This design was run with a modified .lib file in place of the original IHP SG13G2 PDK's. Gate delays, capacitances and power were changed (see the excerpt below), so these are not the results of the original IHP SG13G2. The PDK's .lef, .gds and wire RC files are unchanged.

<file path="src/rtl/delay_pkg.sv">
// Shared types and sizing helpers for the delay sequencer and its entry FIFO.
package delay_pkg;

   typedef enum logic [0:0] {StIdle, StActive} seq_state_e;

   function automatic int unsigned counts_per_unit(input int unsigned clk_mhz,
                                                   input int unsigned unit_us);
      return clk_mhz * unit_us;
   endfunction

   // Entry layout: {mark, delay[width-1:0]}, mark sits in the MSB.
   function automatic int unsigned entry_width(input int unsigned width);
      return width + 1;
   endfunction

   function automatic int unsigned level_width(input int unsigned depth);
      return $clog2(depth + 1);
   endfunction

   function automatic int unsigned presc_width(input int unsigned cpu);
      return (cpu > 1) ? $clog2(cpu) : 1;
   endfunction

endpackage

</file>
<file path="src/rtl/delay_sequencer_if.sv">
// Push handshake, control and status bundle of the delay sequencer.
interface delay_sequencer_if
   import delay_pkg::*;
#(
   parameter int unsigned WIDTH = 16,
   parameter int unsigned DEPTH = 4
);
   logic                            enable_in;
   logic                            flush_in;
   logic [WIDTH-1:0]                delay_in;
   logic                            mark_in;
   logic                            delay_valid_in;
   logic                            delay_ready_out;
   logic [level_width(DEPTH)-1:0]   level_out;
   logic                            busy_out;
   logic                            mark_out;
   logic                            done_out;

   modport master (
      output enable_in, flush_in, delay_in, mark_in, delay_valid_in,
      input  delay_ready_out, level_out, busy_out, mark_out, done_out
   );

   modport slave (
      input  enable_in, flush_in, delay_in, mark_in, delay_valid_in,
      output delay_ready_out, level_out, busy_out, mark_out, done_out
   );
endinterface

</file>
<file path="src/rtl/delay_fifo.sv">
// Synchronous entry FIFO with level/full/empty, async reset and sync flush.
module delay_fifo
   import delay_pkg::*;
#(
   parameter int unsigned DATA_WIDTH = 17,
   parameter int unsigned DEPTH      = 4
) (
   input  logic                          clock_in,
   input  logic                          reset_in,
   input  logic                          flush,
   input  logic                          push,
   input  logic [DATA_WIDTH-1:0]         push_data,
   input  logic                          pop,
   output logic [DATA_WIDTH-1:0]         pop_data,
   output logic [level_width(DEPTH)-1:0] level,
   output logic                          full,
   output logic                          empty
);
   localparam int unsigned AW = $clog2(DEPTH);
   localparam int unsigned LW = level_width(DEPTH);

   logic [AW-1:0]         wr_ptr_q, rd_ptr_q;
   logic [LW-1:0]         level_q;
   logic [DATA_WIDTH-1:0] mem_q [DEPTH];
   logic                  do_push, do_pop;

   assign do_push = push && !full;
   assign do_pop  = pop && !empty;

   always_ff @(posedge clock_in or posedge reset_in) begin
      if (reset_in) begin
         wr_ptr_q <= '0;
         rd_ptr_q <= '0;
         level_q  <= '0;
      end else if (flush) begin
         wr_ptr_q <= '0;
         rd_ptr_q <= '0;
         level_q  <= '0;
      end else begin
         if (do_push) wr_ptr_q <= wr_ptr_q + AW'(1);
         if (do_pop)  rd_ptr_q <= rd_ptr_q + AW'(1);
         if (do_push && !do_pop)      level_q <= level_q + LW'(1);
         else if (do_pop && !do_push) level_q <= level_q - LW'(1);
      end
   end

   // Storage needs no reset; pointers define validity.
   always_ff @(posedge clock_in) begin
      if (do_push && !flush) mem_q[wr_ptr_q] <= push_data;
   end

   assign pop_data = mem_q[rd_ptr_q];
   assign level    = level_q;
   assign full     = (level_q == LW'(DEPTH));
   assign empty    = (level_q == '0);
endmodule

</file>
<file path="src/rtl/delay_sequencer.sv">
// Queued delay player: FIFO of (delay, mark) entries replayed back to back.
module delay_sequencer
   import delay_pkg::*;
#(
   parameter int unsigned WIDTH          = 16,
   parameter int unsigned UNIT_COUNTS_US = 10,
   parameter int unsigned CLK_MHZ        = 8,
   parameter int unsigned DEPTH          = 4
) (
   input logic               clock_in,
   input logic               reset_in,
   delay_sequencer_if.slave  bus
);
   localparam int unsigned CPU = counts_per_unit(CLK_MHZ, UNIT_COUNTS_US);
   localparam int unsigned PW  = presc_width(CPU);
   localparam int unsigned EW  = entry_width(WIDTH);
   localparam int unsigned LW  = level_width(DEPTH);
   localparam logic [PW-1:0] PRESC_RELOAD = PW'(CPU - 1);

   seq_state_e       state_q;
   logic [WIDTH-1:0] units_q;
   logic [PW-1:0]    presc_q;
   logic             busy_q, mark_q, done_q;

   logic [EW-1:0]    head;
   logic [LW-1:0]    fifo_level;
   logic             fifo_full, fifo_empty;
   logic             fifo_push, fifo_pop, complete;

   // Zero-delay entries complete the handshake but never enter the FIFO.
   assign fifo_push = bus.delay_valid_in && !fifo_full && !bus.flush_in &&
                      (bus.delay_in != '0);
   assign complete  = (state_q == StActive) && bus.enable_in &&
                      (units_q == WIDTH'(1)) && (presc_q == '0);
   assign fifo_pop  = bus.enable_in && !fifo_empty && !bus.flush_in &&
                      ((state_q == StIdle) || complete);

   delay_fifo #(
      .DATA_WIDTH (EW),
      .DEPTH      (DEPTH)
   ) u_fifo (
      .clock_in  (clock_in),
      .reset_in  (reset_in),
      .flush     (bus.flush_in),
      .push      (fifo_push),
      .push_data ({bus.mark_in, bus.delay_in}),
      .pop       (fifo_pop),
      .pop_data  (head),
      .level     (fifo_level),
      .full      (fifo_full),
      .empty     (fifo_empty)
   );

   always_ff @(posedge clock_in or posedge reset_in) begin
      if (reset_in) begin
         state_q <= StIdle;
         units_q <= '0;
         presc_q <= '0;
         busy_q  <= 1'b0;
         mark_q  <= 1'b0;
         done_q  <= 1'b0;
      end else if (bus.flush_in) begin
         state_q <= StIdle;
         units_q <= '0;
         presc_q <= '0;
         busy_q  <= 1'b0;
         mark_q  <= 1'b0;
         done_q  <= 1'b0;
      end else begin
         done_q <= complete;
         // A pop covers both the idle start and the seamless follow-on load.
         if (fifo_pop) begin
            state_q <= StActive;
            units_q <= head[WIDTH-1:0];
            presc_q <= PRESC_RELOAD;
            busy_q  <= 1'b1;
            mark_q  <= head[WIDTH];
         end else if ((state_q == StActive) && bus.enable_in) begin
            if (complete) begin
               state_q <= StIdle;
               busy_q  <= 1'b0;
               mark_q  <= 1'b0;
            end else if (presc_q == '0) begin
               units_q <= units_q - WIDTH'(1);
               presc_q <= PRESC_RELOAD;
            end else begin
               presc_q <= presc_q - PW'(1);
            end
         end
      end
   end

   assign bus.delay_ready_out = !fifo_full;
   assign bus.level_out       = fifo_level;
   assign bus.busy_out        = busy_q;
   assign bus.mark_out        = mark_q;
   assign bus.done_out        = done_q;
endmodule
</file>
<file path="src/flat_wrapper.sv">
// flat-port wrapper written by rule: the top's interface ports become plain ports
module delay_sequencer_flat import delay_pkg::*;
#(
   parameter int unsigned WIDTH          = 16,
   parameter int unsigned UNIT_COUNTS_US = 10,
   parameter int unsigned CLK_MHZ        = 8,
   parameter int unsigned DEPTH          = 4
)
  (clock_in, reset_in, bus_enable_in, bus_flush_in, bus_delay_in, bus_mark_in, bus_delay_valid_in, bus_delay_ready_out, bus_level_out, bus_busy_out, bus_mark_out, bus_done_out);
  delay_sequencer_if #(.WIDTH(WIDTH), .DEPTH(DEPTH)) bus_i ();
  input logic clock_in;
  input logic reset_in;
  input wire logic [$bits(bus_i.enable_in)-1:0] bus_enable_in;
  input wire logic [$bits(bus_i.flush_in)-1:0] bus_flush_in;
  input wire logic [$bits(bus_i.delay_in)-1:0] bus_delay_in;
  input wire logic [$bits(bus_i.mark_in)-1:0] bus_mark_in;
  input wire logic [$bits(bus_i.delay_valid_in)-1:0] bus_delay_valid_in;
  output wire logic [$bits(bus_i.delay_ready_out)-1:0] bus_delay_ready_out;
  output wire logic [$bits(bus_i.level_out)-1:0] bus_level_out;
  output wire logic [$bits(bus_i.busy_out)-1:0] bus_busy_out;
  output wire logic [$bits(bus_i.mark_out)-1:0] bus_mark_out;
  output wire logic [$bits(bus_i.done_out)-1:0] bus_done_out;
  assign bus_i.enable_in = bus_enable_in;
  assign bus_i.flush_in = bus_flush_in;
  assign bus_i.delay_in = bus_delay_in;
  assign bus_i.mark_in = bus_mark_in;
  assign bus_i.delay_valid_in = bus_delay_valid_in;
  assign bus_delay_ready_out = bus_i.delay_ready_out;
  assign bus_level_out = bus_i.level_out;
  assign bus_busy_out = bus_i.busy_out;
  assign bus_mark_out = bus_i.mark_out;
  assign bus_done_out = bus_i.done_out;
  delay_sequencer #(.WIDTH(WIDTH), .UNIT_COUNTS_US(UNIT_COUNTS_US), .CLK_MHZ(CLK_MHZ), .DEPTH(DEPTH)) u_core (.clock_in(clock_in), .reset_in(reset_in), .bus(bus_i));
endmodule
</file>
<file path="config.mk">
export PLATFORM = ihp-sg13g2
export DESIGN_NAME = delay_sequencer_flat
export DESIGN_NICKNAME = d
export VERILOG_FILES = /design/src/rtl/delay_pkg.sv /design/src/rtl/delay_sequencer_if.sv /design/src/rtl/delay_fifo.sv /design/src/rtl/delay_sequencer.sv /design/src/flat_wrapper.sv
export SDC_FILE = /design/constraint.sdc
export NUM_CORES = 1
export LEC_CHECK = 0
export ABC_AREA = 0
export BUFFER_PORTS_ARGS = -buffer_cell sg13g2_buf_2
export CELL_PAD_IN_SITES_DETAIL_PLACEMENT = 1
export CELL_PAD_IN_SITES_GLOBAL_PLACEMENT = 1
export CORE_MARGIN = 20
export CORE_UTILIZATION = 30
export CTS_CLUSTER_SIZE = 7
export DETAILED_ROUTE_END_ITERATION = 12
export LIB_FILES = /design/modified/sg13g2_stdcell_typ_1p20V_25C.lib
export PLACE_DENSITY_LB_ADDON = 0.3
export SLEW_MARGIN = 10
export SYNTH_ARGS = -nofsm -noshare
export SYNTH_HDL_FRONTEND = slang
export SYNTH_HIERARCHICAL = 1
export SYNTH_SLANG_ARGS = --single-unit
</file>
<file path="constraint.sdc">
create_clock -name clock_in -period 3.4 [get_ports clock_in]
set_input_delay 0.34 -clock clock_in [delete_from_list [all_inputs] [get_ports clock_in]]
set_output_delay 0.34 -clock clock_in [all_outputs]
set_load 0.02 [all_outputs]
</file>
<file path="ihp-sg13g2_excerpts/config.mk">
# Excerpt of ihp-sg13g2/config.mk
# A value set with ?= is a default, which the design's own settings replace.
export DONT_USE_CELLS += \
sg13g2_lgcp_1 \
sg13g2_sighold \
sg13g2_slgcp_1 \
sg13g2_dfrbp_2
export MIN_ROUTING_LAYER    ?= Metal2
export MAX_ROUTING_LAYER    ?= Metal5
</file>
<file path="ihp-sg13g2_excerpts/tech.lef">
# Excerpt of ihp-sg13g2/lef/sg13g2_tech.lef
LAYER Metal2
  TYPE ROUTING ;
  DIRECTION VERTICAL ;
  PITCH 0.48 ;
  WIDTH 0.20 ;
END Metal2
LAYER Metal3
  TYPE ROUTING ;
  DIRECTION HORIZONTAL ;
  PITCH 0.42 ;
  WIDTH 0.20 ;
END Metal3
LAYER Metal4
  TYPE ROUTING ;
  DIRECTION VERTICAL ;
  PITCH 0.48 ;
  WIDTH 0.20 ;
END Metal4
LAYER Metal5
  TYPE ROUTING ;
  DIRECTION HORIZONTAL ;
  PITCH 0.42 ;
  WIDTH 0.20 ;
END Metal5
# Excerpt of ihp-sg13g2/lef/sg13g2_stdcell.lef
SITE CoreSite
  CLASS CORE ;
  SIZE 0.48 BY 3.78 ;
END CoreSite
</file>
<file path="ihp-sg13g2_excerpts/setRC.tcl">
# Excerpt of ihp-sg13g2/setRC.tcl
# Resistance in kohm and capacitance in pF, per um of wire. Final timing uses extracted values instead.
set_layer_rc -layer Metal2 -resistance 2.53519E-03 -capacitance 1.69121E-04
set_layer_rc -layer Metal3 -resistance 1.54329E-03 -capacitance 1.82832E-04
set_layer_rc -layer Metal4 -resistance 6.31424E-04 -capacitance 1.66454E-04
set_layer_rc -layer Metal5 -resistance 6.84051E-04 -capacitance 8.57431E-05
set_wire_rc -signal -resistance 2.07259E-03 -capacitance 1.73072E-04
set_wire_rc -clock -resistance 2.48603E-03 -capacitance 1.44812E-04
</file>
<file path="ihp-sg13g2_excerpts/modified/cells.lib">
/* modified .lib: these are not the original PDK's values */
/* Excerpt of the modified library that the flow read. Cells: for some kinds of gate, the type with
   the most total area after synthesis of the first run. Some cells of the worst setup path after
   synthesis of the first run are included. Delay tables are given for some arcs of that path, cut
   to the rows and columns near its slews and loads. Of an arc's conditions, only those that set its
   delay on the path are kept. Further tables are examples, with their first few index points only.
   Everything else is left out. */
/* /design/modified/sg13g2_stdcell_typ_1p20V_25C.lib (modified) */
library (sg13g2_stdcell_typ_1p20V_25C) {
  delay_model : table_lookup;
  capacitive_load_unit (1,pf);
  leakage_power_unit : "1pW";
  time_unit : "1ns";
  voltage_unit : "1V";
  input_threshold_pct_fall : 50;
  input_threshold_pct_rise : 50;
  nom_voltage : 1.2;
  output_threshold_pct_fall : 50;
  output_threshold_pct_rise : 50;
  slew_lower_threshold_pct_fall : 20;
  slew_lower_threshold_pct_rise : 20;
  slew_upper_threshold_pct_fall : 80;
  slew_upper_threshold_pct_rise : 80;
  power_lut_template (POWER_7x7ds1) {
    variable_1 : input_transition_time;
    variable_2 : total_output_net_capacitance;
  }
  lu_table_template (TIMING_DELAY_7x7ds1) {
    variable_1 : input_net_transition;
    variable_2 : total_output_net_capacitance;
  }
  power_lut_template (passive_POWER_7x1ds1) {
    variable_1 : input_transition_time;
  }
  cell (sg13g2_a21o_2) {
    area : 14.5152;
    pin (X) {
      direction : "output";
      function : "((A1*A2)+B1)";
      timing () {
        related_pin : "A2";
        timing_sense : positive_unate;
        timing_type : combinational;
        when : "!B1";
        cell_fall (TIMING_DELAY_7x7ds1) {
          index_1 ("0.0966, 0.174, 0.3294");
          index_2 ("0.001, 0.0468");
          values ( \
            "0.110421, 0.164646", \
            "0.127346, 0.182477", \
            "0.15445, 0.211818" \
          );
        }
      }
    }
    pin (A1) {
      direction : "input";
      capacitance : 0.00333354;
      rise_capacitance : 0.00329434;
      fall_capacitance : 0.00337275;
    }
    pin (A2) {
      direction : "input";
      capacitance : 0.00332624;
      rise_capacitance : 0.00335737;
      fall_capacitance : 0.00329511;
    }
    pin (B1) {
      direction : "input";
      capacitance : 0.00316081;
      rise_capacitance : 0.00321456;
      fall_capacitance : 0.00310706;
    }
  }
  cell (sg13g2_a21oi_1) {
    area : 9.072;
    cell_leakage_power : 183.163;
    pin (Y) {
      direction : "output";
      function : "!((A1*A2)+B1)";
    }
    pin (A1) {
      direction : "input";
      capacitance : 0.00346601;
      rise_capacitance : 0.00343381;
      fall_capacitance : 0.00349821;
    }
    pin (A2) {
      direction : "input";
      capacitance : 0.00350691;
      rise_capacitance : 0.00356019;
      fall_capacitance : 0.00345363;
    }
    pin (B1) {
      direction : "input";
      capacitance : 0.00331003;
      rise_capacitance : 0.00339112;
      fall_capacitance : 0.00322896;
    }
  }
  cell (sg13g2_and2_1) {
    area : 9.072;
    cell_leakage_power : 209.167;
    pin (X) {
      direction : "output";
      function : "(A*B)";
      timing () {
        related_pin : "B";
        timing_sense : positive_unate;
        timing_type : combinational;
        cell_fall (TIMING_DELAY_7x7ds1) {
          index_1 ("0.0186, 0.0966");
          index_2 ("0.001, 0.0234");
          values ( \
            "0.0608304, 0.116785", \
            "0.0963922, 0.153467" \
          );
        }
      }
    }
    pin (A) {
      direction : "input";
      capacitance : 0.00246628;
      rise_capacitance : 0.00246804;
      fall_capacitance : 0.00246452;
    }
    pin (B) {
      direction : "input";
      capacitance : 0.00246004;
      rise_capacitance : 0.00251181;
      fall_capacitance : 0.00240826;
    }
  }
  cell (sg13g2_and4_1) {
    area : 14.5152;
    pin (X) {
      direction : "output";
      function : "(A*B*C*D)";
      timing () {
        related_pin : "B";
        timing_sense : positive_unate;
        timing_type : combinational;
        cell_rise (TIMING_DELAY_7x7ds1) {
          index_1 ("0.0966, 0.174");
          index_2 ("0.001, 0.0234");
          values ( \
            "0.155476, 0.23814", \
            "0.178754, 0.262865" \
          );
        }
      }
    }
    pin (A) {
      direction : "input";
      capacitance : 0.00229868;
      rise_capacitance : 0.00228571;
      fall_capacitance : 0.00231165;
    }
    pin (B) {
      direction : "input";
      capacitance : 0.00242092;
      rise_capacitance : 0.00245435;
      fall_capacitance : 0.00238747;
    }
    pin (C) {
      direction : "input";
      capacitance : 0.00241645;
      rise_capacitance : 0.00245892;
      fall_capacitance : 0.00237399;
    }
    pin (D) {
      direction : "input";
      capacitance : 0.00242418;
      rise_capacitance : 0.0024758;
      fall_capacitance : 0.00237254;
    }
  }
  cell (sg13g2_buf_16) {
    area : 45.36;
    cell_leakage_power : 3214.1;
    pin (X) {
      direction : "output";
      function : "A";
      internal_power () {
        related_pin : "A";
        rise_power (POWER_7x7ds1) {
          index_1 ("0.0186, 0.0966, 0.174");
          index_2 ("0.001, 0.3744");
          values ( \
            "0.0534707, 0.059504", \
            "0.0526299, 0.0568175", \
            "0.0534864, 0.0558998" \
          );
        }
      }
    }
    pin (A) {
      direction : "input";
      capacitance : 0.0208009;
      rise_capacitance : 0.0211497;
      fall_capacitance : 0.0204521;
    }
  }
  cell (sg13g2_buf_2) {
    area : 9.072;
    pin (X) {
      direction : "output";
      function : "A";
      timing () {
        related_pin : "A";
        timing_sense : positive_unate;
        timing_type : combinational;
        cell_rise (TIMING_DELAY_7x7ds1) {
          index_1 ("0.0186, 0.0966");
          index_2 ("0.001, 0.0468, 0.078");
          values ( \
            "0.0667213, 0.15018, 0.202261", \
            "0.111275, 0.19602, 0.248044" \
          );
        }
      }
    }
    pin (A) {
      direction : "input";
      capacitance : 0.0031955;
      rise_capacitance : 0.00324886;
      fall_capacitance : 0.00314213;
    }
  }
  cell (sg13g2_dfrbpq_1) {
    area : 48.9888;
    cell_leakage_power : 668.776;
    pin (Q) {
      direction : "output";
      function : "IQ";
      timing () {
        related_pin : "CLK";
        timing_sense : non_unate;
        timing_type : rising_edge;
        cell_fall (TIMING_DELAY_7x7ds1) {
          index_1 ("0.0186, 0.0966, 0.174");
          index_2 ("0.001, 0.0234, 0.039");
          values ( \
            "0.191313, 0.259306, 0.302226", \
            "0.237949, 0.306098, 0.349188", \
            "0.269299, 0.337413, 0.380456" \
          );
        }
      }
    }
    pin (CLK) {
      direction : "input";
      capacitance : 0.00354519;
      rise_capacitance : 0.00380077;
      fall_capacitance : 0.00324701;
      internal_power () {
        rise_power (passive_POWER_7x1ds1) {
          index_1 ("0.0186, 0.0966");
          values ( \
            "0.0117096, 0.0113001" \
          );
        }
      }
    }
    pin (D) {
      direction : "input";
      capacitance : 0.00181711;
      rise_capacitance : 0.0018042;
      fall_capacitance : 0.00183004;
    }
    pin (RESET_B) {
      direction : "input";
      capacitance : 0.00651092;
      rise_capacitance : 0.00652364;
      fall_capacitance : 0.00650033;
    }
    ff (IQ,IQN) {
      clear : "RESET_B'";
      clocked_on : "CLK";
      next_state : "D";
    }
  }
  cell (sg13g2_inv_1) {
    area : 5.4432;
    cell_leakage_power : 122.856;
    pin (Y) {
      direction : "output";
      function : "!(A)";
      timing () {
        related_pin : "A";
        timing_sense : negative_unate;
        timing_type : combinational;
        cell_rise (TIMING_DELAY_7x7ds1) {
          index_1 ("0.0186, 0.0966");
          index_2 ("0.001, 0.0234, 0.039");
          values ( \
            "0.0154235, 0.0636727, 0.0961028", \
            "0.0298751, 0.0955342, 0.129256" \
          );
        }
      }
    }
    pin (A) {
      direction : "input";
      capacitance : 0.00318287;
      rise_capacitance : 0.00324031;
      fall_capacitance : 0.00312544;
    }
  }
  cell (sg13g2_mux2_1) {
    area : 18.144;
    cell_leakage_power : 537.019;
    pin (X) {
      direction : "output";
      function : "(!S*A0)+(S*A1)";
      timing () {
        related_pin : "A0";
        timing_sense : positive_unate;
        timing_type : combinational;
        cell_rise (TIMING_DELAY_7x7ds1) {
          index_1 ("0.0186, 0.0966");
          index_2 ("0.001, 0.0234");
          values ( \
            "0.0940926, 0.1782", \
            "0.136389, 0.220893" \
          );
        }
      }
      internal_power () {
        related_pin : "S";
        rise_power (POWER_7x7ds1) {
          index_1 ("0.0186, 0.0966");
          index_2 ("0.001, 0.0234");
          values ( \
            "0.0119813, 0.0124837", \
            "0.0118608, 0.0123377" \
          );
        }
      }
    }
    pin (A0) {
      direction : "input";
      capacitance : 0.00342008;
      rise_capacitance : 0.0034723;
      fall_capacitance : 0.00336784;
    }
    pin (A1) {
      direction : "input";
      capacitance : 0.00354807;
      rise_capacitance : 0.00360009;
      fall_capacitance : 0.00349605;
    }
    pin (S) {
      direction : "input";
      capacitance : 0.00621188;
      rise_capacitance : 0.00626881;
      fall_capacitance : 0.00615496;
    }
  }
  cell (sg13g2_nand2_1) {
    area : 7.2576;
    cell_leakage_power : 138.93;
    pin (Y) {
      direction : "output";
      function : "!(A*B)";
    }
    pin (A) {
      direction : "input";
      capacitance : 0.00360741;
      rise_capacitance : 0.00365955;
      fall_capacitance : 0.00355528;
    }
    pin (B) {
      direction : "input";
      capacitance : 0.00372265;
      rise_capacitance : 0.00387004;
      fall_capacitance : 0.00357525;
    }
  }
  cell (sg13g2_nand3_1) {
    area : 9.072;
    pin (Y) {
      direction : "output";
      function : "!(A*B*C)";
      timing () {
        related_pin : "A";
        timing_sense : negative_unate;
        timing_type : combinational;
        cell_fall (TIMING_DELAY_7x7ds1) {
          index_1 ("0.0186, 0.0966, 0.174");
          index_2 ("0.001, 0.0234, 0.039");
          values ( \
            "0.0382188, 0.156811, 0.237776", \
            "0.0603959, 0.18886, 0.270286", \
            "0.0745009, 0.219526, 0.302563" \
          );
        }
      }
    }
    pin (A) {
      direction : "input";
      capacitance : 0.00359971;
      rise_capacitance : 0.00364467;
      fall_capacitance : 0.00355475;
    }
    pin (B) {
      direction : "input";
      capacitance : 0.00376186;
      rise_capacitance : 0.00389364;
      fall_capacitance : 0.00363009;
    }
    pin (C) {
      direction : "input";
      capacitance : 0.00372396;
      rise_capacitance : 0.00387531;
      fall_capacitance : 0.00357261;
    }
  }
  cell (sg13g2_nor2_1) {
    area : 7.2576;
    cell_leakage_power : 158.384;
    pin (Y) {
      direction : "output";
      function : "!(A+B)";
    }
    pin (A) {
      direction : "input";
      capacitance : 0.0035576;
      rise_capacitance : 0.00352425;
      fall_capacitance : 0.00359094;
    }
    pin (B) {
      direction : "input";
      capacitance : 0.0034153;
      rise_capacitance : 0.00350154;
      fall_capacitance : 0.00332905;
    }
  }
  cell (sg13g2_nor4_2) {
    area : 21.7728;
    pin (Y) {
      direction : "output";
      function : "!(A+B+C+D)";
      timing () {
        related_pin : "A";
        timing_sense : negative_unate;
        timing_type : combinational;
        cell_rise (TIMING_DELAY_7x7ds1) {
          index_1 ("0.0186, 0.0966");
          index_2 ("0.001, 0.0468");
          values ( \
            "0.110092, 0.382253", \
            "0.135293, 0.407999" \
          );
        }
      }
    }
    pin (A) {
      direction : "input";
      capacitance : 0.00673789;
      rise_capacitance : 0.00666005;
      fall_capacitance : 0.00681572;
    }
    pin (B) {
      direction : "input";
      capacitance : 0.00668908;
      rise_capacitance : 0.00666878;
      fall_capacitance : 0.00670936;
    }
    pin (C) {
      direction : "input";
      capacitance : 0.00663631;
      rise_capacitance : 0.00666918;
      fall_capacitance : 0.00660344;
    }
    pin (D) {
      direction : "input";
      capacitance : 0.00647474;
      rise_capacitance : 0.00669086;
      fall_capacitance : 0.00625863;
    }
  }
  cell (sg13g2_o21ai_1) {
    area : 9.072;
    cell_leakage_power : 148.169;
    pin (Y) {
      direction : "output";
      function : "!((A1+A2)*B1)";
      timing () {
        related_pin : "A1";
        timing_sense : negative_unate;
        timing_type : combinational;
        cell_rise (TIMING_DELAY_7x7ds1) {
          index_1 ("0.0186, 0.0966, 0.174");
          index_2 ("0.001, 0.0234, 0.039");
          values ( \
            "0.0594889, 0.199028, 0.294576", \
            "0.08486, 0.227868, 0.323668", \
            "0.101357, 0.252551, 0.348701" \
          );
        }
      }
    }
    pin (A1) {
      direction : "input";
      capacitance : 0.00293325;
      rise_capacitance : 0.00301384;
      fall_capacitance : 0.00285266;
    }
    pin (A2) {
      direction : "input";
      capacitance : 0.00290632;
      rise_capacitance : 0.00306896;
      fall_capacitance : 0.00274368;
    }
    pin (B1) {
      direction : "input";
      capacitance : 0.00279238;
      rise_capacitance : 0.00287067;
      fall_capacitance : 0.00271409;
    }
  }
  cell (sg13g2_or3_1) {
    area : 12.7008;
    cell_leakage_power : 252.381;
    pin (X) {
      direction : "output";
      function : "(A+B+C)";
      timing () {
        related_pin : "A";
        timing_sense : positive_unate;
        timing_type : combinational;
        cell_rise (TIMING_DELAY_7x7ds1) {
          index_1 ("0.0186, 0.0966, 0.174");
          index_2 ("0.001, 0.0234, 0.039");
          values ( \
            "0.050354, 0.103114, 0.137207", \
            "0.0822448, 0.135312, 0.169375", \
            "0.103926, 0.157845, 0.191878" \
          );
        }
      }
    }
    pin (A) {
      direction : "input";
      capacitance : 0.0031909;
      rise_capacitance : 0.00320392;
      fall_capacitance : 0.0031779;
    }
    pin (B) {
      direction : "input";
      capacitance : 0.00310898;
      rise_capacitance : 0.00315419;
      fall_capacitance : 0.00306378;
    }
    pin (C) {
      direction : "input";
      capacitance : 0.00295579;
      rise_capacitance : 0.00307425;
      fall_capacitance : 0.00283734;
    }
  }
  cell (sg13g2_tiehi) {
    area : 7.2576;
    cell_leakage_power : 75.4859;
    pin (L_HI) {
      direction : "output";
      function : "1";
    }
  }
  cell (sg13g2_xnor2_1) {
    area : 14.5152;
    cell_leakage_power : 268.778;
    pin (Y) {
      direction : "output";
      function : "!(A^B)";
      timing () {
        related_pin : "A";
        timing_sense : non_unate;
        timing_type : combinational;
        cell_rise (TIMING_DELAY_7x7ds1) {
          index_1 ("0.0186, 0.0966, 0.174");
          index_2 ("0.001, 0.0234, 0.039");
          values ( \
            "0.0429729, 0.147268, 0.218314", \
            "0.0647309, 0.172681, 0.244014", \
            "0.0782473, 0.19463, 0.26658" \
          );
        }
      }
    }
    pin (A) {
      direction : "input";
      capacitance : 0.00550935;
      rise_capacitance : 0.00554188;
      fall_capacitance : 0.00547683;
    }
    pin (B) {
      direction : "input";
      capacitance : 0.00498654;
      rise_capacitance : 0.00500742;
      fall_capacitance : 0.00496567;
    }
  }
}
</file>
# results with the modified .lib
**Yosys cells after proc, flatten, opt, wreduce, memory -nomap -nowiden**

Memory sizes are Yosys's and may differ from the RTL's.
Index checks and enable logic that the tools add are counted.

- Eq/ne operators: 3
- Multiplexer cells: 26
- $add $sub $neg: 6
- Bitwise logic cells: 1
- Reduce and logical (&&, ||, !) cells: 32

Operators by type and width:

| operator | number |
|---|---|
| 2-to-1 mux 16 bit | 5 |
| 2-to-1 mux 7 bit | 5 |
| equality test 16 x 1 -> 1 bit (second input constant) | 1 |
| nonzero test 16 bit | 1 |
| subtractor 16 x 1 -> 16 bit (second input constant) | 1 |
| logical AND 1 bit | 14 |
| nonzero test 3 bit | 4 |
| 2-to-1 mux 1 bit | 9 |
| 2-to-1 mux 3 bit | 3 |
| 2-to-1 mux 2 bit | 4 |
| logical NOT 7 bit | 1 |
| subtractor 7 x 1 -> 7 bit (second input constant) | 1 |
| logical NOT 1 bit | 5 |
| adder 2 x 1 -> 2 bit (second input constant) | 2 |
| AND reduction 2 bit | 2 |
| nonzero test 2 bit | 2 |
| adder 3 x 1 -> 3 bit (second input constant) | 1 |
| equality test 3 bit (second input constant) | 1 |
| logical NOT 3 bit | 1 |
| != test 3 bit (second input constant) | 1 |
| AND reduction 3 bit | 1 |
| subtractor 3 x 1 -> 3 bit (second input constant) | 1 |
| logical OR 1 bit | 1 |
| inverter 1 bit | 1 |

- Output and inout port bits: 7
- Register bits: 33
- Bits in writable memories: 68
- Memories: 1
- Input bits: 22
- Word-level logic and storage cells: 77

Memory list:

| memory | depth | bits a word | read ports | clocked after Yosys merged registers in | write ports | RTL line | RTL |
|---|---|---|---|---|---|---|---|
| u_core.u_fifo.mem_q | 4 | 17 | 1 | 0 | 1 | delay_fifo.sv:24 | `logic [DATA_WIDTH-1:0] mem_q [DEPTH];` |

**Logic depth before layout (Yosys ltp)**

Gate-level depths: netlist of the first run.

- Depth after elaboration: 11
- Mapped depth: 12
- Depth with buffers taken out: 9

**Hierarchy**

The synthesis of the first run kept the hierarchy.

By module, submodules not included:

| module | area each (sq um) | cells each | sequential area each (sq um) | instances |
|---|---|---|---|---|
| delay_fifo | 6421.2 | 221 | 3674.2 | 1 |
| delay_sequencer | 2894.0 | 176 | 1273.7 | 1 |

**Worst setup path after synthesis of the first run**

No wires, ideal clock.

- Kind: register to register
- From: reg u_core.units_q[4]
- To: reg u_core.u_fifo.level_q[2], in the netlist u_core/u_fifo/level[2]
- Period minus slack after synthesis: 1827 ps
- Buffers on the path: 3
- Cell stages (with the launch flop): 13
- Data required time: 3226 ps
- Path slack: 1573 ps
- Arrival: 1652 ps
- Library setup time: 174 ps
- Path through: dfrbpq_1 nor4_2 and4_1 buf_2 nand3_1 a21o_2 buf_16 buf_16 nor2_1 nor2b_1 and2_1 and3_1 nor4_1

- Longest elaborated chain between the ends: 10
- Elaborated cells between the ends (all ways): 12
- Classes of those cells: eq/ne: 1; mux: 2; reduce/logical: 9

Ends and longest elaborated chain:

| element | RTL line | RTL |
|---|---|---|
| start: declaration | delay_sequencer.sv:21 | `logic [WIDTH-1:0] units_q;` |
| start signal: assignment | delay_sequencer.sv:74 | `units_q <= head[WIDTH-1:0];` |
| start signal: assignment | delay_sequencer.sv:84 | `units_q <= units_q - WIDTH'(1);` |
| equality test 16 x 1 -> 1 bit * | delay_sequencer.sv:34 | `(units_q == WIDTH'(1)) && (presc_q == '0);` |
| logical AND 1 bit * | delay_sequencer.sv:33 | `assign complete = (state_q == StActive) && bus.enable_in &&` |
| logical AND 1 bit * | delay_sequencer.sv:34 |  |
| logical OR 1 bit * | delay_sequencer.sv:36 | `((state_q == StIdle) \|\| complete);` |
| logical AND 1 bit * | delay_sequencer.sv:35 | `assign fifo_pop = bus.enable_in && !fifo_empty && !bus.flush_in &&` |
| via u_core.fifo_pop | delay_sequencer.sv:28 | `logic fifo_push, fifo_pop, complete;` |
| logical AND 1 bit * | delay_fifo.sv:28 | `assign do_pop = pop && !empty;` |
| logical NOT 1 bit | delay_fifo.sv:42 | `if (do_push && !do_pop) level_q <= level_q + LW'(1);` |
| logical AND 1 bit | delay_fifo.sv:42 |  |
| 2-to-1 mux 3 bit | delay_fifo.sv:42 |  |
| 2-to-1 mux 3 bit | delay_fifo.sv:35 | `end else if (flush) begin` |
| end signal: assignment | delay_fifo.sv:42 |  |
| end signal: assignment | delay_fifo.sv:43 | `else if (do_pop && !do_push) level_q <= level_q - LW'(1);` |
| end: declaration | delay_fifo.sv:23 | `logic [LW-1:0] level_q;` |

Mark *: on every way through the listed nets, which the timed path passes. The rest lies on a longest branch.
A chain may end at the register's enable or synchronous reset.

**Worst setup path after layout of the first run**

- From: reg u_core.u_fifo.level_q[0], in the netlist u_core/u_fifo/level[0]
- To: mem u_core.u_fifo.mem_q[2][1]

- Longest elaborated chain between the ends: 9

Ends and longest elaborated chain:

| element | RTL line | RTL |
|---|---|---|
| equality test 3 bit | delay_fifo.sv:54 | `assign full = (level_q == LW'(DEPTH));` |
| via u_core.fifo_full | delay_sequencer.sv:27 | `logic fifo_full, fifo_empty;` |
| logical NOT 1 bit | delay_sequencer.sv:31 | `assign fifo_push = bus.delay_valid_in && !fifo_full && !bus.flush_in &&` |
| logical AND 1 bit (3 in a row) | delay_sequencer.sv:31 |  |
| via u_core.fifo_push | delay_sequencer.sv:28 |  |
| logical AND 1 bit | delay_fifo.sv:27 | `assign do_push = push && !full;` |
| logical AND 1 bit | delay_fifo.sv:49 | `if (do_push && !flush) mem_q[wr_ptr_q] <= push_data;` |
| 2-to-1 mux 1 bit | delay_fifo.sv:49 |  |
| 2-to-1 mux 1 bit (implied by the code) | delay_fifo.sv:49 |  |
| end: declaration | delay_fifo.sv:24 |  |

The timed path passes the listed nets, and every way through them passes these cells.

**The excerpt's cells in the synthesized netlist of the first run**

Instances and area:

| cell type | number | area (sq um) |
|---|---|---|
| dfrbpq_1 | 101 | 4947.9 |
| mux2_1 | 62 | 1124.9 |
| buf_16 | 7 | 317.5 |
| a21oi_1 | 29 | 263.1 |
| xnor2_1 | 14 | 203.2 |
| nor2_1 | 25 | 181.4 |
| o21ai_1 | 17 | 154.2 |
| nand2_1 | 10 | 72.6 |
| nor4_2 | 3 | 65.3 |
| and2_1 | 7 | 63.5 |
| inv_1 | 9 | 49.0 |
| nand3_1 | 5 | 45.4 |
| and4_1 | 3 | 43.5 |
| or3_1 | 3 | 38.1 |
| buf_2 | 3 | 27.2 |
| a21o_2 | 1 | 14.5 |
| tiehi | 1 | 7.3 |
| types not in the excerpt (21) | 97 | 1696.5 |
| total | 397 | 9315.1 |

**Worst setup path after synthesis of the first run, arc by arc**

No wires, ideal clock.

- Kind: register to register
- Launch clock arrival: 0.0000 ns

Arc by arc:

| cell type | timing arc | edge in and out | input transition (ns) | fanout | load (pF) | arc delay (ns) | arrival at the output (ns) |
|---|---|---|---|---|---|---|---|
| dfrbpq_1 | CLK -> Q | rise -> fall | 0.0000 | 4 | 0.0159 | 0.2254 | 0.2254 |
| nor4_2 | A -> Y | fall -> rise | 0.0710 | 2 | 0.0061 | 0.1574 | 0.3829 |
| and4_1 | B -> X | rise -> rise | 0.1173 | 1 | 0.0032 | 0.1700 | 0.5529 |
| buf_2 | A -> X | rise -> rise | 0.0405 | 5 | 0.0173 | 0.1090 | 0.6620 |
| nand3_1 | A -> Y | rise -> fall | 0.0563 | 2 | 0.0102 | 0.0995 | 0.7615 |
| a21o_2 | A2 -> X | fall -> fall | 0.0967 | 1 | 0.0204 | 0.1335 | 0.8949 |
| buf_16 | A -> X | fall -> fall | 0.0403 | 7 | 0.0583 | 0.0996 | 0.9945 |
| buf_16 | A -> X | fall -> fall | 0.0327 | 10 | 0.0334 | 0.0900 | 1.0845 |
| nor2_1 | B -> Y | fall -> rise | 0.0270 | 7 | 0.0250 | 0.1792 | 1.2636 |
| nor2b_1 | A -> Y | rise -> fall | 0.2218 | 2 | 0.0055 | 0.0802 | 1.3439 |
| and2_1 | B -> X | fall -> fall | 0.0586 | 4 | 0.0127 | 0.1085 | 1.4524 |
| and3_1 | C -> X | fall -> fall | 0.0514 | 1 | 0.0035 | 0.0909 | 1.5433 |
| nor4_1 | C -> Y | fall -> rise | 0.0280 | 1 | 0.0018 | 0.1090 | 1.6523 |

- Arrival: 1.6523 ns
- Data required time: 3.2257 ns
- Path slack: 1.5734 ns

# results with the modified .lib
==> results list, run 1 <==
* Floorplan row count: 45
- The via count of the first global-routing pass was 3591.
* Worst setup timing slack at the placement stage: just under 1 ns
- The clock arrives with ~0.0043 ns of skew.
- In the routed layout, each cell is associated on average with a via count of between 6 and 7.
* Peak supply drop: a little over 0.004 V
- Metal4 Routed Length: 39 um
* Via Count: about 3200
* Slew of the pin with the lowest slew margin: a little under 0.6 ns
- The number of antenna diodes in the final layout is 0.
- The synthesized netlist devotes between 5 and 6% of its cell area to compound gates.
* Well tap count: 0
- Relative max-transition margin: between 70% and 80%
* Number of instances resized during post-cts repair: 0
* Critical path arrival: about 2.5 ns
- Maximum number of buffers from clock root to sink: 2
- TritonCTS built the clock tree.
- Endpoints failing setup: 0
* Static leakage power: between 1.5 and 2 uW
- Power density cells: 313.0 mW/mm2
* Synth unique cells: 38
* Final clock period utilization by the worst path: between 60% and 70%
* Clock-pin transition on the worst setup and hold timing paths: ~0.04 ns
- After floorplanning, the core was sized to cover around 0.03 mm2.
- The first routing iteration left between 100 and 150 violations.
- 29 I/O pins were placed.
* Yosys reg bits: between 100 and 150
- The share of the Yosys chip area taken by registers is a little over half.
- Path type of the worst min-delay path: in -> reg
- Post-route worst setup slack: ~1.1 ns
- The HPWL after detailed placement is about 12000 um.
- Failing checks: fanout limit
- For this run, the detailed router's first-pass iteration total came to 4.
* Combinational family with the most area after synthesis: multiplexers
- Of the post-synthesis cell area, the part taken by muxes is 20.53%.
- Final Slew Violations: 0
- Number of clock sinks: slightly above 100
* Wire length of the first global-routing pass: between 20000 and 25000 um
- Max-cap check violation count: 0
* Die Span X: 216.2 um
* Mean area per synthesized cell: between 20 and 25 um2
* Die Ht: about 220 um
- The worst setup path is captured at a flip-flop.
- In the detailed route, the total length drawn on Metal3 is 6946 um.
* Aggregate negative setup slack: 0 ns
- Among all flip-flop cells after synthesis, the most frequent one is dfrbpq_1.
* Type of origin of the critical path: flip-flop
* Total count of hold-check failures in the final report: 0
* GRT overflow: 0
- The number of setup buffers added after CTS is 0.
- Setup repair after global routing missed its margin: no
- Highest metal layer with signal wires: Metal4
- Summed over all layers, the routed wires come to between 15000 and 20000 um.
- During synthesis, Yosys emitted a total of 5 warnings.
- Routed length per instance: 30.03 um
- Cells with a size suffix above 1 make up around 14% of the layout.
- The clock period could shrink to around 2.3 ns.
* Pins over their fanout limit: 1
- Pin count of the biggest net entering global routing: 17
- At the later pin of the worst-skew pair, clock insertion delay measures 0.40 ns.
- Synthesized netlist cell count: just under 400
* DRC errors left: 0
- The tree is rooted in a buf_8.
* Final hold slack: between 0.2 and 0.25 ns
- After Yosys synthesis, and, or, nand and nor cells account for approximately 11% of the synthesized area.
* Status: finished, violations left
- At the end of the flow, the number of nets in the layout was roughly 540.
* Global Route Usage Sum: ~4.7%
- Post-DRT Antenna Nets: 0
- Fillers: about 2000
* Area of the die: 0.04675 mm2
* Layout-stage area growth over the synthesis result: 13.01%
* Final Wtd Congestion: between 0.4 and 0.5
- Total CTS buffers: 17
- After Yosys synthesis, XOR and XNOR cells account for 3.272% of the synthesized area.
- The number of antenna violations at the first check in global routing is 0.
- The cell area that synthesis handed to floorplanning was around 0.0093 mm2.
- H-tree lvl count: 4
* Effective utilization at floorplan: 31.17%
- Post-route Metal2 wirelength: 8780 um
* Quantity of hold-fixing buffers added after cts: 0
- The count of buffers added on input and output ports is 28.
* Critical path data required time: about 3.7 ns
* Largest driver fanout on the critical path: 7
* Max Fclk: around 0.44 GHz
* Type of the setup path with the least slack: reg -> reg
[registers in the layout (all words and copies together), names as in the netlist]
register	cells
u_core/units_q	16
u_core/u_fifo/level	3
u_core/presc_q	7
u_core/u_fifo/wr_ptr_q	2
u_core/u_fifo/mem_q	68
u_core/bus.mark_out	1
u_core/u_fifo/rd_ptr_q	2
u_core/bus.done_out	1
u_core/bus.busy_out	1
[synth_stat cells (5+ instances only)]
master    number  area (um2)
mux4_1        17       647.7
dfrbpq_1     101        4948
nor4_1        11       119.8
a21oi_1       29       263.1
mux2_1        62        1125
nand2_1       10       72.58
nor3_1        14       127.0
buf_8          7       165.1
nor2_1        25       181.4
nand3_1        5       45.36
inv_1          9       48.99
nand2b_1       5       45.36
and2_1         7       63.50
xnor2_1       14       203.2
xor2_1         7       101.6
mux2_2         7       139.7
buf_16         7       317.5
o21ai_1       17       154.2
nor2b_1        6       54.43
[metal layers]
metal | GRT usage [%] | up-vias
Metal1 | - | 1712
Metal2 | 11.57 | 1495
Metal3 | 7.501 | 14
Metal4 | 0 | 0
Metal5 | 0 | -
[final timing paths]
kind | start | endpoint | slack [ns] | cells after the start
max in group asynchronous | reset_in | u_core/units_q[4] | 2.68 | 3
worst max register to register | u_core/u_fifo/level[0] | u_core/u_fifo/mem_q[2][1] | 1.13 | 8
worst max-delay path | u_core/u_fifo/level[0] | u_core/u_fifo/mem_q[2][1] | 1.13 | 8
min in group asynchronous | reset_in | u_core/units_q[15] | 0.28 | 2
worst min register to register | u_core/bus.mark_out | u_core/bus.mark_out | 0.35 | 2
worst min-delay path | bus_delay_in[7] | u_core/u_fifo/mem_q[3][7] | 0.22 | 2
[logic make-up after synthesis]
family                    count (synthesis)
xor gates and xnor gates                 21
AOI/OAI and AO/OA                        51
DFF                                     101
and+or+nand+nor                         105
other                                     1
buffers and inverters                    32
muxes                                    86
[metrics by stage]
stage                     instances  util [%]  total power (uW)  instance area, um2
after floorplan                 464         -              2256                9801
after global placement          497     32.39              2323                9678
final                           525     35.23              3295               10530
after detailed placement        497     32.39              2332                9678
after CTS                       525     35.23              3327               10530
after global routing            525     35.23              3404               10530
[where the power goes]
part / internal, uW / total [uW] / switching, uW
clock: 567 / 988 / 419
sequential: 1930 / 2010 / 71.3
combinational: 185 / 301 / 115
[critical path, stage by stage, from the launching register on]
cell and delay (ns):
dfrbpq_1 0.32, nand2b_2 0.14, nor2_1 0.04, inv_1 0.04, and4_1 0.23, o21ai_1 0.21
nor4_2 0.49, buf_1 0.37, mux2_2 0.29
[final cells by class]
cell class	count	area [um2]	share of cell area (%)
Clock buffer	28	849.1	8.066
Inverter	9	48.99	0.4654
Sequential cell	101	4948	47.00
Timing Repair Buffer	56	459.0	4.361
Multi-Input combinational cell	263	3729	35.42
Tie cell	68	493.5	4.688
[cells in the final DEF (no fill, tap or decap), types with 5 or more instances in the layout]
cell	instances
mux2_1	62
and2_1	7
mux4_1	17
nor3_1	14
mux2_2	7
nor4_1	11
nor2b_1	6
xnor2_1	14
nand3_1	5
buf_2	40
tiehi	68
dfrbpq_1	101
buf_16	16
xor2_1	7
a21oi_1	29
inv_1	9
o21ai_1	17
nand2b_1	5
nor2_1	25
nand2_1	10
buf_1	27
Note: power is estimated with default switching activity, not from simulation.
==> run 2: changes to the inputs <==
- clock period: 3.4 -> 2 ns (I/O delays scaled with it)
# results with the modified .lib
==> run 2 against run 1 <==
The flow still finishes with violations (fanout limit). Cell count rose by 3.8%. Global-route usage rose by 0.20 points. Hold slack got worse by 0.14 ns. Via count rose by 1.6%. Clock-buffer cell count did not move. Combinational power rose by 74%. Maximum frequency rose by 27%. Critical path depth rose by 2. Critical path type unchanged.
==> results list, run 2 (synthesis gave the netlist of run 1 again) <==
- The critical path starts at u_core/units_q[10].
* Routed length per instance: 30.39 um (+1.2%)
- Maximum number of buffers from clock root to sink: 2 (unchanged)
- Status: finished, violations left
- Total count of hold-check failures in the final report: 0 (unchanged)
* Number of violations reported at the end of detailed-routing iteration 0: 119 (-5.6%)
- Min Clock Period, post-route: 1.779 ns (-0.4883 ns)
* Number of clock sinks: 101 (unchanged)
- Power density cells: 519.0 mW/mm2 (+66%)
- The power spent charging and discharging nets was 1045 uW (+72%).
- The data arrival time at the worst-slack endpoint was 2.04 ns (-0.48 ns).
* Flip-flop count of the largest register, all copies and words added: 68 (unchanged)
- The largest fanout on the critical path was 7 (unchanged).
- Area occupied by multi-input gates: 0.003736 mm2 (+0.19%)
- The number of vias in the routed layout was 3274 (+1.6%).
- u_core/u_fifo/mem_q holds more flip-flops than any other register.
- The insertion delay to the later sink of the worst-skew pair was 0.41 ns (about the same).
- Post-detailed-route via-to-cell ratio: 6.007 (-2.1%)
- The number of top-level pins is 29 (unchanged).
- Delay-heaviest family, CP: simple AND/OR/NAND/NOR gates
* Cell repeated most along the worst path: nor2_1
* Finished Core Util: 36.25% (+1.0 points)
- The number of inserted diodes was 0 (unchanged).
* Layout-stage area growth over the synthesis result: 16.28%
- Final nets: 558 (+3.7%)
- The via count of the first global-routing pass came to 3772 (+5.0%).
- The number of antenna violations at the first check in global routing was 0 (unchanged).
- Path type of the worst min-delay path: in -> reg
- The number of buffers added on ports came to 28 (unchanged).
- The max-slew violation count came to 0 (unchanged).
- Maximum cell stage delay along the critical path: 0.27 ns (-0.22 ns)
* Global Route Usage Sum: 4.857% (+0.20 points)
- Detailed Route WL: 16560 um (+5.1%)
* Aggregate negative setup slack: 0 ns (unchanged)
* Ordered cell list for the critical path: nor4_1 > and4_1 > nand3_1 > a21o_2 > nor2_1 > buf_1 > inv_1 > nor2_1 > a221oi_1 > nor2b_1
- Final Wtd Congestion: 0.4863 (+0.72%)
- Setup repair after global routing left no endpoint under its margin.
- Total CTS buffers: 17 (unchanged)
- The total number of tap cells came to 0 (unchanged).
- GRT overflow: 0 (unchanged)
- Biggest regs: u_core/u_fifo/mem_q (68), u_core/units_q (16), u_core/presc_q (7)
- Most frequent standard cell in the layout excluding fill and tap cells: dfrbpq_1
- The library cells used most frequently in the layout, excluding fill and tap cells, are dfrbpq_1 (101), tiehi (68), mux2_1 (62), buf_2 (44), buf_1 (33).
- The data required time at the worst endpoint is 2.26 ns (-1.40 ns).
- Wire length of the first global-routing pass: 25820 um (+4.8%)
- The initial standard-cell utilization of the core was 31.17% (unchanged).
- The total of max-cap violations is 0 (unchanged).
* Slew of the pin with the lowest slew margin: 0.4430 ns (-0.1362 ns)
- Type of the setup path with the least slack: reg -> reg
- The post-place instance area is 0.009945 mm2 (+2.8%).
* Final clock period utilization by the worst path: 88.95% (+22 points)
- The static leakage power was 1.660 uW (-0.11%).
* Pin count of the biggest net entering global routing: 17 (unchanged)
- Hold path startpoint: bus_mark_in
- Storage element area: 0.004948 mm2 (unchanged)
- The post-route clock skew was 0.01250 ns (+0.008217 ns).
* Max Fclk: 0.5621 GHz (+27%)
- Die Ht: 216.2 um (unchanged)
- The first-pass iteration count of the detailed router was 4 (unchanged).
- Critical Path End Type: flip-flop
* Type of origin of the critical path: flip-flop
- H-tree lvl count: 4 (unchanged)
- Fraction of power consumed by sequential logic: 60.7% (-0.2 points)
- The register clock-pin slew on the reported worst setup and hold paths was 0.04 ns (about the same).
- DRC errors left: 0 (unchanged)
* Sum of buffers and inverters on the critical path: 2 (unchanged)
- Logic pwr share: 9.3% (+0.2 points)
* Switching Fraction: 18.59% (+0.20 points)
* Relative max-transition margin: 82.33% (+5.4 points)
- Post-DRT Antenna Nets: 0 (unchanged)
- The full die area came to 0.04675 mm2 (unchanged).
* Clk pwr share: 30.0% (about the same)
- Floorplan row count: 45 (unchanged)
- Fillers: 1965 (-1.8%)
* Core ar.: 0.02988 mm2 (unchanged)
* Clock root buffer: buf_8
- Pins over their fanout limit: 1 (unchanged)
* Endpoints failing setup: 0 (unchanged)
- Die Span X: 216.2 um (unchanged)
- The final standard cell area without fillers came to 0.01083 mm2 (+2.9%).
- The final reports fail on fanout limit.
- The internal power of the cells was 4575 uW (+70%).
- Slowest cell on crit path: and4_1
- The worst voltage drop across the vdd grid came to 0.01175 V (+190%).
- TritonCTS clock tree: done
- The detailed placer's ending HPWL was 12760 um (+4.4%).
* Fraction of final layout cells sized beyond drive strength 1: 16.15% (+2.2 points)
- Quantity of hold-fixing buffers added after cts: 0 (unchanged)
- In this run the critical register-to-register path is launched from u_core/units_q[10].
## run 2: routing by layer
layer	wire length, um	share of wire [%]	GRT usage (%)
Metal5	0	0	0
Metal4	41	0.25	0
Metal2	8982	54	11.79
Metal3	7539	46	8.037
## run 2: worst paths after layout
path                                         endpoint  slack (ns)  cells after the start
hold / removal             u_core/u_fifo/mem_q[3][16]        0.09                      2
setup / recovery               u_core/u_fifo/level[1]        0.22                     10
min in group asynchronous          u_core/units_q[14]        0.19                      2
hold reg to reg                   u_core/bus.mark_out        0.35                      2
setup reg to reg               u_core/u_fifo/level[1]        0.22                     10
max in group asynchronous           u_core/units_q[3]        1.36                      3
## run 2: area by class of cell
class                   count  share of cell area [%]
repair buffers             76                   6.985
clock buffers              28                   7.839
flip-flops and latches    101                   45.68
multi-input cells         263                   34.49
inverters                   9                  0.4523
tie cells                  68                   4.556
## run 2: stage by stage
stage	total power, uW	worst slack, ns	hold WS, ns	std cells
after global placement	3957	0.04522	0.3352	513
after detailed placement	3976	0.0008431	0.3406	513
final	5621	0.2209	0.08706	545
after floorplan	3836	0.1734	0.2684	464
after CTS	5668	0.09825	0.06453	541
after global routing	5800	0.03303	0.06587	545
## run 2: power groups by stage
stage | Combinational, uW | Clock, uW | Sequential (uW)
4_1_cts | 531 | 1720 | 3410
5_1_grt | 571 | 1800 | 3430
3_3_place_gp | 514 | 0 | 3440
2_1_floorplan | 429 | 0 | 3410
6_report | 523 | 1690 | 3410
3_5_place_dp | 527 | 0 | 3450
## run 2: what timing repair did
action | CTS | global route
setup buffers | 0 | 4
gates resized for setup | 0 | 1
endpoints found under the setup margin | 0 | 9
==> run 3: changes to the inputs <==
- CTS_BUF_LIST: default -> sg13g2_buf_4 sg13g2_buf_8 sg13g2_buf_16
# results with the modified .lib
==> run 3 against run 2 <==
The run still ends with fanout limit unresolved. Wire length is 0.10% lower. Register-to-register slack hardly changed. Die area stayed put. Hold slack worse by 0.0011 ns. Maximum frequency is 0.65% lower. Clock skew hardly changed. Critical path type unchanged. Non-clock buffer count stayed put. Largest power group unchanged.
==> results list, run 3 (synthesis gave the netlist of run 1 again) <==
- The number of inserted diodes was 0 (unchanged).
- The count of unresolved DRC violations after routing was 0 (unchanged).
* H-tree lvl count: 4 (unchanged)
* Effective utilization at floorplan: 31.17% (unchanged)
* Detailed-router iteration count before antenna repair: 4 (unchanged)
- Global Route Usage Sum: 4.855% (about the same)
* Number of primary I/O pins: 29 (unchanged)
* Flip-flop count of the largest register, all copies and words added: 68 (unchanged)
- The final weighted congestion in routability-driven placement came to 0.4863 (unchanged).
- Number of clock sinks: 101 (unchanged)
- The maximum frequency from static timing analysis came to 0.5584 GHz (-0.65%).
* Highest-count cells in the layout ignoring fill and taps: dfrbpq_1 (101), tiehi (68), mux2_1 (62), buf_2 (33), buf_1 (33)
- Path type of the worst min-delay path: in -> reg
- Static leakage power: 1.659 uW (about the same)
* Floorplan row count: 45 (unchanged)
- The slack of the worst reg-to-reg path was 0.21 ns (about the same).
* Clock root buffer: buf_8
* Wire length of the first global-routing pass: 25830 um (about the same)
- The pin count of the biggest net entering global routing came to 17 (unchanged).
- Setup repair after global routing missed its margin: no
* Power density cells: 515.0 mW/mm2 (-0.75%)
* Most frequent standard cell in the layout excluding fill and tap cells: dfrbpq_1
- The data arrival time at the worst-slack endpoint is 2.05 ns (about the same).
- Routed length per instance: 30.36 um (-0.10%)
* Number of violations reported at the end of detailed-routing iteration 0: 123 (+3.4%)
- GRT overflow: 0 (unchanged)
- The critical path in this run is classified as reg -> reg.
* Peak supply drop: 0.01175 V (about the same)
* Slew of the pin with the lowest slew margin: 0.4428 ns (-0.0001974 ns)
* Vias in the first global route: 3765 (-0.19%)
* TritonCTS clock tree: done
- The largest fanout on the critical path was 7 (unchanged).
- Largest register by flop count: u_core/u_fifo/mem_q
* Final HPWL from detailed placement: 12760 um (unchanged)
- Antenna violations before repair: 0 (unchanged)
- The shortest clock period the worst path allows after layout was 1.791 ns (+0.01169 ns).
- The total number of tap cells is 0 (unchanged).
- The final hold violation count is 0 (unchanged).
- The vertical die dimension is 216.2 um (unchanged).
* Final Slew Violations: 0 (unchanged)
- Detailed Route WL: 16550 um (-0.10%)
- The post-route clock skew is 0.01287 ns (+0.0003696 ns).
* Die Span X: 216.2 um (unchanged)
* Core ar.: 0.02988 mm2 (unchanged)
- Final hold slack: 0.08600 ns (-0.001055 ns)
- STA classifies the critical path startpoint as a flip-flop.
* IO Port Bufs: 28 (unchanged)
- Final nets: 558 (unchanged)
* Critical path data required time: 2.26 ns (about the same)
- The max-fanout violation count is 1 (unchanged).
- Max-cap check violation count: 0 (unchanged)
- The run finished, with violations left.
- The post-detailed-route via-to-cell ratio was 5.980 (-0.46%).
- Aggregate negative setup slack: 0 ns (unchanged)
- The hold buffer count at cts was 0 (unchanged).
- The remaining antenna violation count after routing is 0 (unchanged).
- Biggest regs: u_core/u_fifo/mem_q (68), u_core/units_q (16), u_core/presc_q (7)
- Layout-stage area growth over the synthesis result: 15.86%
- The register clock-pin slew on the reported worst setup and hold paths came to 0.04 ns (about the same).
- Fraction of final layout cells sized beyond drive strength 1: 14.13% (-2.0 points)
* Relative max-transition margin: 82.34% (about the same)
* Final clock period utilization by the worst path: 89.54% (+0.58 points)
- The full die area is 0.04675 mm2 (unchanged).
- The clock tree buffer depth came to 2 (unchanged).
* Insertion delay of the later-clocked pin in the worst-skew pair: 0.41 ns (about the same)
- Failing checks: fanout limit
* Via Count: 3259 (-0.46%)
- Total CTS buffers: 17 (unchanged)
* Critical Path End Type: flip-flop
- Endpoints failing setup: 0 (unchanged)
==> run 3: what timing repair did <==
action | CTS | global route
hold endpoints to repair | 0 | 0
endpoints found under the setup margin | 0 | 9
gates resized for setup | 0 | 1
setup buffers | 0 | 4
==> run 3: layout make-up <==
type / count / area [um2]
clock buffers: 17 / 749.3
repair buffers: 76 / 756.6
tie cells: 68 / 493.5
fillers: 1971 / 19090
clock inverters: 11 / 59.88
inverters: 9 / 48.99
flip-flops and latches: 101 / 4948
multi-input cells: 263 / 3736
==> run 3: through the flow <==
| step | area, um2 | setup slack [ns] | utilization, % | total power (uW) | cells |
|---|---|---|---|---|---|
| after floorplan | 9801 | 0.1734 | - | 3836 | 464 |
| after global placement | 9945 | 0.04522 | 33.28 | 3957 | 513 |
| after detailed placement | 9945 | 0.0008431 | 33.28 | 3976 | 513 |
| after CTS | 10750 | 0.09891 | 35.99 | 5603 | 541 |
| after global routing | 10790 | 0.03341 | 36.11 | 5736 | 545 |
| final | 10790 | 0.2093 | 36.11 | 5558 | 545 |
==> run 3: routing by layer <==
| metal | GRT usage, % | routed length, um | share of wire (%) |
|---|---|---|---|
| Metal2 | 11.79 | 9024 | 55 |
| Metal4 | 0 | 26 | 0.16 |
| Metal3 | 8.022 | 7495 | 45 |
| Metal5 | 0 | 0 | 0 |
==> run 3: critical path: stages, from the launching register on <==
cell	delay, ns
dfrbpq_1	0.26
nor4_1	0.19
and4_1	0.27
nand3_1	0.13
a21o_2	0.16
nor2_1	0.16
buf_1	0.18
inv_1	0.06
nor2_1	0.09
a221oi_1	0.06
nor2b_1	0.09
==> run 3: power breakdown <==
part,switching [uW],total [uW],internal [uW]
clock network,719,1620,903
logic,201,523,322
registers,122,3410,3290
==> run 3: final timing paths <==
kind,startpoint,end,cells after the start
worst max register to register,u_core/units_q[10],u_core/u_fifo/level[1],10
min in group asynchronous,reset_in,u_core/units_q[14],2
worst max-delay path,u_core/units_q[10],u_core/u_fifo/level[1],10
worst min-delay path,bus_mark_in,u_core/u_fifo/mem_q[3][16],2
worst min register to register,u_core/bus.mark_out,u_core/bus.mark_out,2
max in group asynchronous,reset_in,u_core/units_q[3],3
